`src/rtl/l2_cacheline_adapter.sv`:
```
// L2 cache line adapter: splits/assembles s_line-bit cache lines
// into s_burst-bit memory beats using a simple request/beat handshake.
module l2_cacheline_adapter #(
    parameter int s_line  = 256,
    parameter int s_burst = 64
) (
    input  logic              clk,
    input  logic              reset,
    input  logic [s_line-1:0] line_i,
    output logic [s_line-1:0] line_o,
    input  logic [31:0]       address_i,
    input  logic              read_i,
    input  logic              write_i,
    output logic              resp_o,
    input  logic [s_burst-1:0] burst_i,
    output logic [s_burst-1:0] burst_o,
    output logic [31:0]       address_o,
    output logic              read_o,
    output logic              write_o,
    input  logic              resp_i
);

    localparam int beats = s_line / s_burst;
    localparam int cw    = (beats > 1) ? $clog2(beats) : 1;
    localparam logic [cw-1:0] last_c = cw'(beats - 1);

    typedef enum logic [1:0] {
        IDLE,
        READ,
        WRITE,
        DONE
    } state_e;

    state_e              state_q, state_d;
    logic [cw-1:0]       cnt_q, cnt_d;
    logic [31:0]         addr_q, addr_d;
    logic [s_line-1:0]   wline_q, wline_d;
    logic [s_line-1:0]   rbuf_q, rbuf_d;
    logic [s_line-1:0]   line_q, line_d;

    always_ff @(posedge clk or negedge reset) begin
        if (!reset) begin
            state_q <= IDLE;
            cnt_q   <= '0;
            addr_q  <= '0;
            wline_q <= '0;
            rbuf_q  <= '0;
            line_q  <= '0;
        end else begin
            state_q <= state_d;
            cnt_q   <= cnt_d;
            addr_q  <= addr_d;
            wline_q <= wline_d;
            rbuf_q  <= rbuf_d;
            line_q  <= line_d;
        end
    end

    always_comb begin
        state_d = state_q;
        cnt_d   = cnt_q;
        addr_d  = addr_q;
        wline_d = wline_q;
        rbuf_d  = rbuf_q;
        line_d  = line_q;
        unique case (state_q)
            IDLE: begin
                if (write_i) begin
                    addr_d  = address_i;
                    wline_d = line_i;
                    cnt_d   = '0;
                    state_d = WRITE;
                end else if (read_i) begin
                    addr_d  = address_i;
                    cnt_d   = '0;
                    state_d = READ;
                end
            end
            READ: begin
                if (resp_i) begin
                    rbuf_d[int'(cnt_q)*s_burst +: s_burst] = burst_i;
                    cnt_d = cnt_q + 1'b1;
                    // line_o only updates once the whole line has arrived
                    if (cnt_q == last_c) begin
                        line_d  = rbuf_d;
                        state_d = DONE;
                    end
                end
            end
            WRITE: begin
                if (resp_i) begin
                    cnt_d = cnt_q + 1'b1;
                    if (cnt_q == last_c) begin
                        state_d = DONE;
                    end
                end
            end
            DONE: begin
                state_d = IDLE;
            end
            default: begin
                state_d = IDLE;
            end
        endcase
    end

    assign read_o    = (state_q == READ);
    assign write_o   = (state_q == WRITE);
    assign resp_o    = (state_q == DONE);
    assign line_o    = line_q;
    assign address_o = addr_q & 32'hFFFF_FFE0;
    assign burst_o   = (state_q == WRITE)
                     ? wline_q[int'(cnt_q)*s_burst +: s_burst]
                     : '0;

endmodule

```
`config.mk`:
```
export PLATFORM = ihp-sg13g2
export DESIGN_NAME = l2_cacheline_adapter
export DESIGN_NICKNAME = d
export VERILOG_FILES = /design/src/rtl/l2_cacheline_adapter.sv
export SDC_FILE = /design/constraint.sdc
export NUM_CORES = 1
export LEC_CHECK = 0
export BUFFER_PORTS_ARGS = -buffer_cell sg13g2_buf_4
export CORE_AREA = 18 18 408 411
export DETAILED_ROUTE_END_ITERATION = 8
export DIE_AREA = 0 0 426 429
export PLACE_DENSITY = 0.62
export SYNTH_ARGS = -nofsm -noshare
export SYNTH_HDL_FRONTEND = slang
export SYNTH_SLANG_ARGS = --single-unit
```
`constraint.sdc`:
```
create_clock -name clk -period 1.4 [get_ports clk]
set_input_delay 0.28 -clock clk [delete_from_list [all_inputs] [get_ports clk]]
set_output_delay 0.28 -clock clk [all_outputs]
set_load 0.01 [all_outputs]
```
# ---- Word-level counts from Yosys, hierarchy flattened
# Index checks and enable logic that the tools add are counted.
dict set report classes {
  add_sub_neg 2
  mux 13
  shift 3
  reduce_logical 10
  eq_ne 7
}
# cell n
set ops {}
lappend ops {{bitwise mux 256 bit} 1}
lappend ops {{variable shift 64 x 33 -> 256 bit, first input constant} 1}
lappend ops {{indexed part select 256 x 9 -> 64 bit} 1}
lappend ops {{indexed part select 64 x 33 -> 256 bit} 1}
lappend ops {{two-way mux 32 bit} 2}
lappend ops {{two-way mux 64 bit} 1}
lappend ops {{negation 8 -> 33 bit} 1}
lappend ops {{two-way mux 2 bit} 7}
lappend ops {{AND reduction 3 bit} 3}
lappend ops {{equality test 2 bit, second input constant} 3}
lappend ops {{one-hot mux 2 bit (3 select lines)} 1}
lappend ops {{AND reduction 2 bit} 3}
lappend ops {{!= test 2 x 1 -> 1 bit, second input constant} 2}
lappend ops {{one-hot mux 2 bit (2 select lines)} 1}
lappend ops {{nonzero test 2 bit} 2}
lappend ops {{!= test 3 bit, second input constant} 1}
lappend ops {{adder 2 x 1 -> 2 bit, second input constant} 1}
lappend ops {{equality test 2 x 1 -> 1 bit, second input constant} 1}
lappend ops {{zero test 2 bit} 1}
lappend ops {{OR reduction 2 bit} 1}
dict set report word_totals {
  word_cells 41
  out_inout_bits 355
  ff_bits 804
}

# ---- Logic depth before layout (Yosys ltp)
# Gate-level depths: netlist of the first run.
dict set report logic_depth {
  word_depth 4
  ltp_mapped 7
  depth_no_buf 3
}

# ---- Worst setup path before layout of the first run
# No wires, ideal clock.
dict set report synth_timing {
  kind {input to register}
  startpoint {input port resp_i}
  endpoint {register rbuf_q[100]}
  path_stages 6
  slack_ps 268
  setup_time_ps 122
  t_required_ps 1278
  t_arrival_ps 1010
  n_path_buf 3
  path_cell_list {buf_4 -> nand3b_1 -> nor3_2 -> buf_8 -> buf_16 -> mux2_1}
}
dict set report synth_via {
  elab_chain_len 1
}
# element line
set synth_rtl {}
lappend synth_rtl {{start, declared} 20} ;# input logic resp_i
lappend synth_rtl {{AND reduction 2 bit (no line)} n/a}
lappend synth_rtl {{end signal, assigned} 54} ;# rbuf_q <= rbuf_d;
lappend synth_rtl {{end, declared} 38} ;# logic [s_line-1:0] rbuf_q, rbuf_d;
# Every way passes these cells.
# A chain may end at the register's enable or synchronous reset.

# ---- Worst setup path after layout of the first run
dict set report layout_timing {
  startpoint {register cnt_q[1]}
  endpoint {output port burst_o[1]}
}
dict set report layout_via {
  elab_chain_len 2
}
# element line
set layout_rtl {}
lappend layout_rtl {{start, declared} 35} ;# logic [cw-1:0] cnt_q, cnt_d;
lappend layout_rtl {{start signal, assigned} 51} ;# cnt_q <= cnt_d;
lappend layout_rtl {{indexed part select 256 x 9 -> 64 bit} 113} ;# ? wline_q[int'(cnt_q)*s_burst +: s_burst]
lappend layout_rtl {{two-way mux 64 bit} 113}
lappend layout_rtl {{end, declared} 16} ;# output logic [s_burst-1:0] burst_o,
# Every way passes these cells.

==> metrics.md, run 1 <==
| Metric | Value |
|---|---|
| Clock Pin Slew Worst Setup and Hold Paths | 0.03 ns |
| Count of different cell masters after synthesis | 26 |
| Hold_buf cts | 0 |
| Clock period minus worst slack | 1.525 ns |
| CTS tree | done |
| Post-Synthesis Cells | 1,809 |
| Largest cells by area after synthesis | dfrbpq_1, mux2_1, mux4_1, buf_8, buf_16 |
| Most frequent cells after synthesis | dfrbpq_1, mux2_1, buf_1 |
| Violated checks | max-fanout violations, negative setup slack |
| Clk sinks | 735 |
| Buffers and inverters on the worst path | 3 |
| CTS Buffer Depth | 3 |
| Worst hold path type | in2reg |
| RSZ-0062 raised after global routing | true |
| Antenna Nets Post-Route | 0 |
| Clk Latency, worst-skew pair | 0.35 ns |
| CP max FO | 7 |
| Ys flop type | dfrbpq_1 |
| Post-synth top area share | 64.57% |
| Power Density | 1191 nW/um^2 |
| Num rows | 103 |
| Max-fanout violation count | 1 |
| Critical Path RT | 1.12 ns |
| Maximum vdd ir drop | 14,460 uV |
| Max-slew violations | 0 |
| Clock skew | 0.007782 ns |
| Status | finished with violations |
| First-pass GRT wire length | 177.3 mm |
| WHS | 0.1269 ns |
| Setup CP Type | reg2out |
| Starting Density | 36.75% |
| Critical path's top delay family | multiplexers |
| Via count | 17,385 |
| Placer Congestion | 0.6456 |
| Setup slack after layout | -0.1254 ns |
| Yosys warns | 1 |
| Die area | 182,800 um^2 |
| Slowest-stage cell, CP | mux4_1 |
| WL/cell | 44.33 um |
| CP max stage delay | 0.28 ns |
| Die height | 429 um |
| Worst Setup Start Kind | register |
| Hpwl dp | 100.5 mm |
| Final hold violations | 0 |
| Pin count of the biggest net entering global routing | 17 |
| Ratio of cells with drive above 1 in the final layout | 36.71% |
| Max_cap viols | 0 |
| Total Routing Usage GR | 8.602% |
| Count leader, synth | dfrbpq_1 |
| Max Fclk | 655.6 MHz |
| Antenna cells | 0 |
| Post-Syn Area | 55,770 um^2 |
| Top-Level Pins | 712 |
| Max-slew headroom | 87.10% |
| Vias per std cell | 6.220 |
| Iteration-0 DRC Markers | 660 |
| Setup WS pre-CTS | -0.1577 ns |
| Area Growth Syn to Fin | 30.20% |
| Crit path cell chain | buf_8 -> buf_16 -> mux4_1 -> and2_1 -> buf_4 |
| Total wire length | 123.9 mm |
| Yosys top cell by area | dfrbpq_1 |
| Vias in the first global route | 20,311 |
| Crit share post-route | 109.0% |
| H-tree levels | 4 |
| Total global routing overflow | 0 |
| Initial antenna violation count | 0 |
| Avg Synthesized Cell Area | 30.83 um^2 |
| Core footprint | 151,700 um^2 |
| Synth Register Bits | 735 |
| Num tapcells | 0 |
| Die W | 426 um |
| Worst slew pin tran | 0.3233 ns |
| Final Setup Violations | 80 |
| Drt pass-1 iters | 4 |
| Residual DRC | 0 |
| Finished Cell Area | 72,610 um^2 |
| Fin nets | 3,149 |
| Lkg Pwr | 5702 nW |
| Worst Path Arrival | 1.25 ns |
| CTS buffer count | 109 |
| Cell area after placement | 66,920 um^2 |
| # port buffers | 701 |
| Sequential area share after synthesis | 64.57% |
| Worst setup EP type | output pin |
| Root Buffer | buf_16 |
cell type report:
| class | instances | area (um^2) |
|---|---|---|
| sequential | 735 | 36010 |
| timing repair buffer | 1049 | 14780 |
| inverter | 6 | 38.10 |
| clock inverter | 1 | 5.443 |
| multi-input combinational | 886 | 16610 |
| tie | 5 | 36.29 |
| fill | 7920 | 79140 |
| clock buffer | 113 | 5126 |
per-layer routing:
layer	wire [um]	vias to the layer above	global-route usage (%)
Metal3	63370	42	15.98
Metal4	271	0	0.02742
Metal5	0	-	0
Metal2	60260	8267	18.58
Metal1	-	9076	-
where the power goes:
part,internal [mW],switching [mW]
combinational,14.3,7.39
sequential,42.8,4.14
clock,11.7,6.16
total,68.8,17.7
cells in the final DEF, fill, tap and decap left out, types with 10 or more instances in the layout:
cell / instances
and2_1: 56
and2_2: 10
mux4_1: 64
buf_2: 71
buf_4: 730
buf_1: 159
dfrbpq_1: 731
buf_8: 76
mux2_1: 732
buf_16: 126
worst paths after layout:
| kind | slack [ns] | cells after the start | startpoint | endpoint |
|---|---|---|---|---|
| max in group asynchronous | 0.27 | 5 | reset | wline_q[70]$_DFFE_PN0P_ |
| min in group asynchronous | 0.35 | 2 | reset | line_o[93]$_DFFE_PN0P_ |
| max | -0.13 | 5 | cnt_q[1]$_DFFE_PN0P_ | burst_o[1] |
| min reg2reg | 0.31 | 1 | rbuf_q[2]$_DFFE_PN0P_ | line_o[2]$_DFFE_PN0P_ |
| min | 0.13 | 2 | address_i[28] | addr_q[28]$_DFFE_PN0P_ |
| max reg2reg | -0.02 | 9 | cnt_q[1]$_DFFE_PN0P_ | line_o[196]$_DFFE_PN0P_ |
cell families (layout without fill, tap and decap cells):
logic type             after synthesis  count (layout)  share of synthesized area, %
AO/OA/AOI/OAI                        7               7                        0.1300
buffers and inverters              187            1169                         5.674
flip-flops                         735             735                         64.57
multiplexers                       796             796                         28.19
other                                1               5                       0.01301
AND/OR/NAND/NOR                     83              83                         1.428
what timing repair did:
| action | CTS | global route |
|---|---|---|
| endpoints found under the hold margin | 0 | 0 |
| setup buffers | 6 | 4 |
| setup endpoints to repair | 73 | 292 |
| pin swaps | 16 | 13 |
| resized for setup | 37 | 28 |
registers in the layout (all words and copies together) (netlist names):
| name | cells |
|---|---|
| wline_q | 256 |
| line_o | 256 |
| rbuf_q | 192 |
| state_q | 2 |
| cnt_q | 2 |
| addr_q | 27 |
worst register-to-register path, stage delays in order (launching register included):
cell and delay [ns]:
dfrbpq_2 0.25, buf_1 0.12, buf_8 0.08, inv_1 0.08, nor3_2 0.16, buf_8 0.14
buf_1 0.10, buf_8 0.09, buf_1 0.11, mux2_1 0.17
per-stage QoR:
step	util [%]	power [mW]	setup TNS (ns)	std cells
final	47.85	86.50	-5.039	2795
after global routing	47.85	89.74	-22.47	2795
after CTS	47.72	86.92	-11.94	2792
after detailed placement	44.10	68.56	-6.838	2672
after global placement	44.09	68.00	-0.1082	2670
after floorplan	-	58.04	0	1813
No activity file was read; power rests on OpenSTA's default activity.
==> run 2: changes to the inputs <==
--- a/config.mk
+++ b/config.mk
@@ -6,10 +6,10 @@
 export NUM_CORES = 1
 export LEC_CHECK = 0
 export BUFFER_PORTS_ARGS = -buffer_cell sg13g2_buf_4
-export CORE_AREA = 18 18 408 411
+export CORE_AREA = 18 18 353 356
 export DETAILED_ROUTE_END_ITERATION = 8
-export DIE_AREA = 0 0 426 429
-export PLACE_DENSITY = 0.62
+export DIE_AREA = 0 0 371 374
+export PLACE_DENSITY = 0.79
 export SYNTH_ARGS = -nofsm -noshare
 export SYNTH_HDL_FRONTEND = slang
 export SYNTH_SLANG_ARGS = --single-unit
==> run 2 against run 1 <==
Compared with the run above: the run still ends with max-fanout violations, negative setup slack unresolved; first-iteration DRC count grew 20%; core utilization grew 17 points; hold slack gained 0.0023 ns; die area shrank 24%; non-clock buffer count is the same; largest cell class unchanged.
==> metrics.md, run 2 (synthesized netlist as in run 1, its figures left out) <==
| Metric | Value |
|---|---|
| H-tree levels | 4 |
| Final core utilization | 64.40% |
| Vias per std cell | 6.303 |
| Worst hold path type | in2reg |
| CTS Buffer Depth | 3 |
| # port buffers | 701 |
| Violated checks | max-fanout violations, negative setup slack |
| Cell area after placement | 66,830 um^2 |
| Metal2 GRT Util | 25.71% |
| Most common cell after layout, fill and taps aside | mux2_1 |
| Max-slew headroom | 89.98% |
| Sum Neg Setup Slack | -4.575 ns |
| Via count | 17,618 |
| Core footprint | 112,600 um^2 |
| Status | finished with violations |
| Total wire length | 122.3 mm |
| Finished Cell Area | 72,480 um^2 |
| Area Growth Syn to Fin | 29.97% |
| CP max FO | 8 |
| Setup CP Type | reg2out |
| Clk Latency, worst-skew pair | 0.35 ns |
| Max-fanout violation count | 1 |
| Worst Setup Start Kind | register |
| Top-Level Pins | 712 |
| Clock group share of total power | 20.4% |
| Setup slack after layout | -0.1114 ns |
| Antenna Nets Post-Route | 0 |
| Vias in the first global route | 20,181 |
| Pint | 68.93 mW |
| Max Fclk | 661.6 MHz |
| Total global routing overflow | 0 |
| Num rows | 89 |
| Final Setup Violations | 69 |
| Iteration-0 DRC Markers | 791 |
| Maximum vdd ir drop | 40,520 uV |
| Die height | 374 um |
| Clock Pin Slew Worst Setup and Hold Paths | 0.02 ns |
| R2R setup slack | -0.05 ns |
| Fin nets | 3,149 |
| Die area | 138,800 um^2 |
| Worst slew pin tran | 0.2512 ns |
| Footprint of the multi-input gates | 16,610 um^2 |
| Residual DRC | 0 |
| Worst Path Arrival | 1.23 ns |
| Placer Congestion | 0.6624 |
| Total power | 86.80 mW |
| Critical Path RT | 1.12 ns |
| Die W | 371 um |
| Sequential group share of total power | 54.3% |
| Clock period minus worst slack | 1.511 ns |
| Clock skew | 0.01413 ns |
| Lkg Pwr | 3311 nW |
| Crit share post-route | 108.0% |
| Comb pwr share | 25.3% |
| Hold Startpoint | line_i[200] |
| Grt Metal3 use | 19.73% |
| First-pass GRT wire length | 175.9 mm |
| Num tapcells | 0 |
| CTS tree | done |
| Hpwl dp | 98.50 mm |
| Max-slew violations | 0 |
| Max_cap viols | 0 |
| RSZ-0062 raised after global routing | true |
| Antenna cells | 0 |
| Drt pass-1 iters | 6 |
| Total net switching power | 17.87 mW |
| Initial antenna violation count | 0 |
| Hold path depth | 2 |
| FF-to-FF Start | cnt_q[1]$_DFFE_PN0P_ |
| WHS Endpoint | wline_q[200]$_DFFE_PN0P_ |
| Most frequent cells in the layout | mux2_1, dfrbpq_1, buf_4, buf_1, buf_16 |
| Filler Cells Inserted | 4,599 |
| Power Density | 1198 nW/um^2 |
| Total Routing Usage GR | 11.25% |
| Worst setup EP type | output pin |
| Pin count of the biggest net entering global routing | 17 |
| Register area | 36,010 um^2 |
| Starting Density | 49.55% |
| Worst reg-to-reg path cell count | 9 |
| Root Buffer | buf_16 |
| Ratio of cells with drive above 1 in the final layout | 36.42% |
| Metal4 Use GR | 0.09488% |
| Clk sinks | 735 |
| CTS buffer count | 109 |
| WL/cell | 43.75 um |
| Gr busiest metal | Metal2 |
| R2R Path End | line_o[201]$_DFFE_PN0P_ |
| Sw frac | 20.58% |
| Final hold violations | 0 |
| Hold_buf cts | 0 |
-- run 2: cell types whose count changed in the layout (fill, tap and decap cells not counted) --
cell	delta
buf_8	-19
buf_2	+12
buf_1	+10
buf_4	-9
buf_16	+6
and2_1	-3
and2_2	+3
inv_2	+1
inv_4	-1
nand2b_1	+1
nand2b_2	-1
-- run 2: how the worst max path moves through the flow --
| stage | start | end | slack [ns] | depth (start not counted) |
|---|---|---|---|---|
| floorplan | resp_i | rbuf_q[100]$_DFFE_PN0P_ | 0.27 | 6 |
| global placement | resp_i | rbuf_q[19]$_DFFE_PN0P_ | 0.02 | 8 |
| detailed placement | resp_i | line_o[201]$_DFFE_PN0P_ | -0.11 | 9 |
| CTS | cnt_q[1]$_DFFE_PN0P_ | burst_o[63] | -0.20 | 5 |
| global route | cnt_q[1]$_DFFE_PN0P_ | burst_o[10] | -0.25 | 6 |
| finish | cnt_q[1]$_DFFE_PN0P_ | burst_o[63] | -0.11 | 5 |
-- run 2: per-stage QoR --
stage          instances  hold WS (ns)  setup WS (ns)
2_1_floorplan       1813        0.2987         0.2677
3_3_place_gp        2664        0.3034        0.02143
3_5_place_dp        2667        0.3042        -0.1127
4_1_cts             2792       0.05463        -0.1971
5_1_grt             2795       0.01762        -0.2525
6_report            2795        0.1292        -0.1114
-- run 2: critical path, stage by stage (launching register included) --
cell	delay (ns)
dfrbpq_2	0.24
buf_16	0.11
buf_16	0.08
mux4_1	0.25
and2_2	0.12
buf_4	0.08
-- run 2: power by group through the flow --
stage | clock network, mW | registers [mW] | logic, mW
final | 17.7 | 47.1 | 21.9
after global routing | 18.6 | 47.9 | 23.2
after CTS | 17.8 | 47.2 | 21.9
after detailed placement | 0 | 47.3 | 21.4
after global placement | 0 | 46.9 | 21.0
after floorplan | 0 | 46.1 | 12.0
-- run 2: repair_timing --
action                                  CTS  global route
setup buffers                            11             3
pin swaps                                36            15
gates resized for setup                  32            18
gates cloned                              0             0
endpoints found under the setup margin   79           103
-- run 2: per-layer routing --
metal | routed length (um) | up-vias
Metal1 | - | 9084
Metal5 | 0 | -
Metal2 | 61770 | 8404
Metal3 | 59500 | 130
Metal4 | 1030 | 0
-- run 2: layout make-up --
type	instances	area share, %
clock inverter	1	0.007510
tie	5	0.05007
multi-input combinational	886	22.92
sequential	735	49.69
inverter	6	0.04756
timing repair buffer	1049	20.21
clock buffer	113	7.072
==> run 3: changes to the inputs <==
--- a/config.mk
+++ b/config.mk
@@ -10,6 +10,7 @@
 export DETAILED_ROUTE_END_ITERATION = 8
 export DIE_AREA = 0 0 371 374
 export PLACE_DENSITY = 0.79
+export SETUP_SLACK_MARGIN = 0.1
 export SYNTH_ARGS = -nofsm -noshare
 export SYNTH_HDL_FRONTEND = slang
 export SYNTH_SLANG_ARGS = --single-unit
==> run 3 against run 2 <==
Compared with the run above: hold slack worse by 0.0010 ns; the flow still finishes with violations (max-fanout violations, negative setup slack); global-route usage hardly changed; critical path type unchanged; count of clock-buffer cells in the layout stayed put; total power is 0.40% higher; largest power group unchanged; clock power hardly changed; setup slack worse by 0.011 ns; sequential power hardly changed; design area is 0.71% higher; core utilization is 0.46 points higher; maximum frequency is 0.74% lower; largest cell class unchanged; critical path depth stayed put; sequential share of layout area is 0.35 points lower.
==> metrics.md, run 3 (synthesized netlist as in run 1, its figures left out) <==
| Metric | Value |
|---|---|
| Status | finished with violations |
| Violated checks | max-fanout violations, negative setup slack |
| Iteration-0 DRC Markers | 746 |
| Vias in the first global route | 20,201 |
| Hpwl dp | 98.50 mm |
| Ratio of cells with drive above 1 in the final layout | 36.99% |
| CP max FO | 7 |
| Total wire length | 122.8 mm |
| Power Density | 1194 nW/um^2 |
| Num rows | 89 |
| Hold_buf cts | 0 |
| Max-slew headroom | 89.98% |
| Setup slack after layout | -0.1228 ns |
| Clk Latency, worst-skew pair | 0.35 ns |
| CTS tree | done |
| CTS Buffer Depth | 3 |
| Total global routing overflow | 0 |
| Pin count of the biggest net entering global routing | 17 |
| Total Routing Usage GR | 11.28% |
| Clock period minus worst slack | 1.523 ns |
| Clock Pin Slew Worst Setup and Hold Paths | 0.02 ns |
| Final hold violations | 0 |
| CP max stage delay | 0.27 ns |
| Die height | 374 um |
| Vias per std cell | 6.316 |
| # port buffers | 701 |
| Crit share post-route | 108.8% |
| Lkg Pwr | 3295 nW |
| Sum Neg Setup Slack | -4.968 ns |
| FF-to-FF Start | cnt_q[1]$_DFFE_PN0P_ |
| End point of the critical path | burst_o[61] |
| R2R Path End | line_o[147]$_DFFE_PN0P_ |
| Num tapcells | 0 |
| Antenna cells | 0 |
| Worst Setup Start Kind | register |
| Placer Congestion | 0.6624 |
| Crit path cell chain | buf_16 -> buf_16 -> mux4_1 -> and2_1 -> buf_4 |
| Area Growth Syn to Fin | 30.89% |
| H-tree levels | 4 |
| Top-Level Pins | 712 |
| Core footprint | 112,600 um^2 |
| Initial antenna violation count | 0 |
| Worst setup path start | cnt_q[1]$_DFFE_PN0P_ |
| Antenna Nets Post-Route | 0 |
| Worst Path Arrival | 1.24 ns |
| Setup WS pre-CTS | -0.1127 ns |
| Clk sinks | 735 |
| Residual DRC | 0 |
| First-pass GRT wire length | 176.4 mm |
| Starting Density | 49.55% |
| Root Buffer | buf_16 |
| Setup CP Type | reg2out |
| Most frequent cells in the layout | mux2_1, buf_4, dfrbpq_1, buf_1, buf_16 |
| Max Fclk | 656.7 MHz |
| Worst slew pin tran | 0.2512 ns |
| Slowest-stage cell, CP | mux4_1 |
| Critical Path RT | 1.12 ns |
| Filler Cells Inserted | 4,556 |
| Final Setup Violations | 83 |
| Max-slew violations | 0 |
| Drt pass-1 iters | 4 |
| RSZ-0062 raised after global routing | true |
| Max_cap viols | 0 |
| R2R setup slack | -0.03 ns |
| Die area | 138,800 um^2 |
| Clock skew | 0.01495 ns |
| Crit-path most repeated cell | buf_16 |
| CTS buffer count | 109 |
| WL/cell | 43.72 um |
| Max-fanout violation count | 1 |
| Die W | 371 um |
| Maximum vdd ir drop | 40,600 uV |
| Finished Cell Area | 73,000 um^2 |
| Via count | 17,742 |
| Fin nets | 3,163 |
| Cell area after placement | 66,830 um^2 |
| Worst hold path type | in2reg |
| Worst reg-to-reg path cell count | 10 |
| Worst setup EP type | output pin |
-- run 3: changes by cell type in the layout (fill, tap and decap cells not counted), sizes merged --
cell / before / now
buf: 1162 / 1176
-- run 3: area by class of cell --
class,count,area [um^2],area share [%]
sequential,735,36010,49.34
multi-input combinational,886,16620,22.77
timing repair buffer,1063,15160,20.77
clock buffer,113,5126,7.022
tie,5,36.29,0.04971
inverter,6,34.47,0.04723
clock inverter,1,5.443,0.007457
-- run 3: stage by stage --
| step | utilization (%) | std cells | power (mW) | hold WS, ns |
|---|---|---|---|---|
| 3_3_place_gp | 59.36 | 2664 | 67.86 | 0.3034 |
| 3_5_place_dp | 59.38 | 2667 | 68.69 | 0.3042 |
| 2_1_floorplan | - | 1813 | 58.04 | 0.2987 |
| 5_1_grt | 64.85 | 2809 | 90.06 | 0.01762 |
| 4_1_cts | 64.57 | 2802 | 87.18 | 0.05463 |
| 6_report | 64.85 | 2809 | 87.15 | 0.1282 |
-- run 3: worst min path at each step --
stage                                   from                       end  cells past startpoint
floorplan           wline_q[128]$_DFFE_PN0P_  wline_q[128]$_DFFE_PN0P_                      1
global placement     rbuf_q[129]$_DFFE_PN0P_   line_o[129]$_DFFE_PN0P_                      1
detailed placement   rbuf_q[103]$_DFFE_PN0P_   line_o[103]$_DFFE_PN0P_                      1
CTS                              line_i[149]  wline_q[149]$_DFFE_PN0P_                      2
global route                      burst_i[4]   line_o[196]$_DFFE_PN0P_                      2
finish                           line_i[148]  wline_q[148]$_DFFE_PN0P_                      2
-- run 3: critical path: cells and delay by family (launching register included) --
| kind | cells | cell delay, ns |
|---|---|---|
| flops | 1 | 0.24 |
| simple gates | 1 | 0.10 |
| buf+inv | 3 | 0.28 |
| mux | 1 | 0.27 |
-- run 3: per-layer routing --
metal	track usage, %	up-vias	routed length [um]
Metal5	0	-	16
Metal4	0.006121	4	924
Metal3	19.78	149	59520
Metal2	25.87	8477	62350
Metal1	-	9112	-
-- run 3: where the power goes --
| group | total, mW | internal (mW) | switching (mW) |
|---|---|---|---|
| Sequential | 47.1 | 42.8 | 4.38 |
| Combinational | 22.3 | 14.7 | 7.54 |
| Clock | 17.7 | 11.7 | 6.03 |
| Total | 87.1 | 69.2 | 18.0 |
-- run 3: timing repair --
action	4_1_cts	5_1_grt
setup buffers	21	7
hold endpoints to repair	0	0
setup endpoints to repair	158	381
pin swaps	41	13
resized for setup	70	34
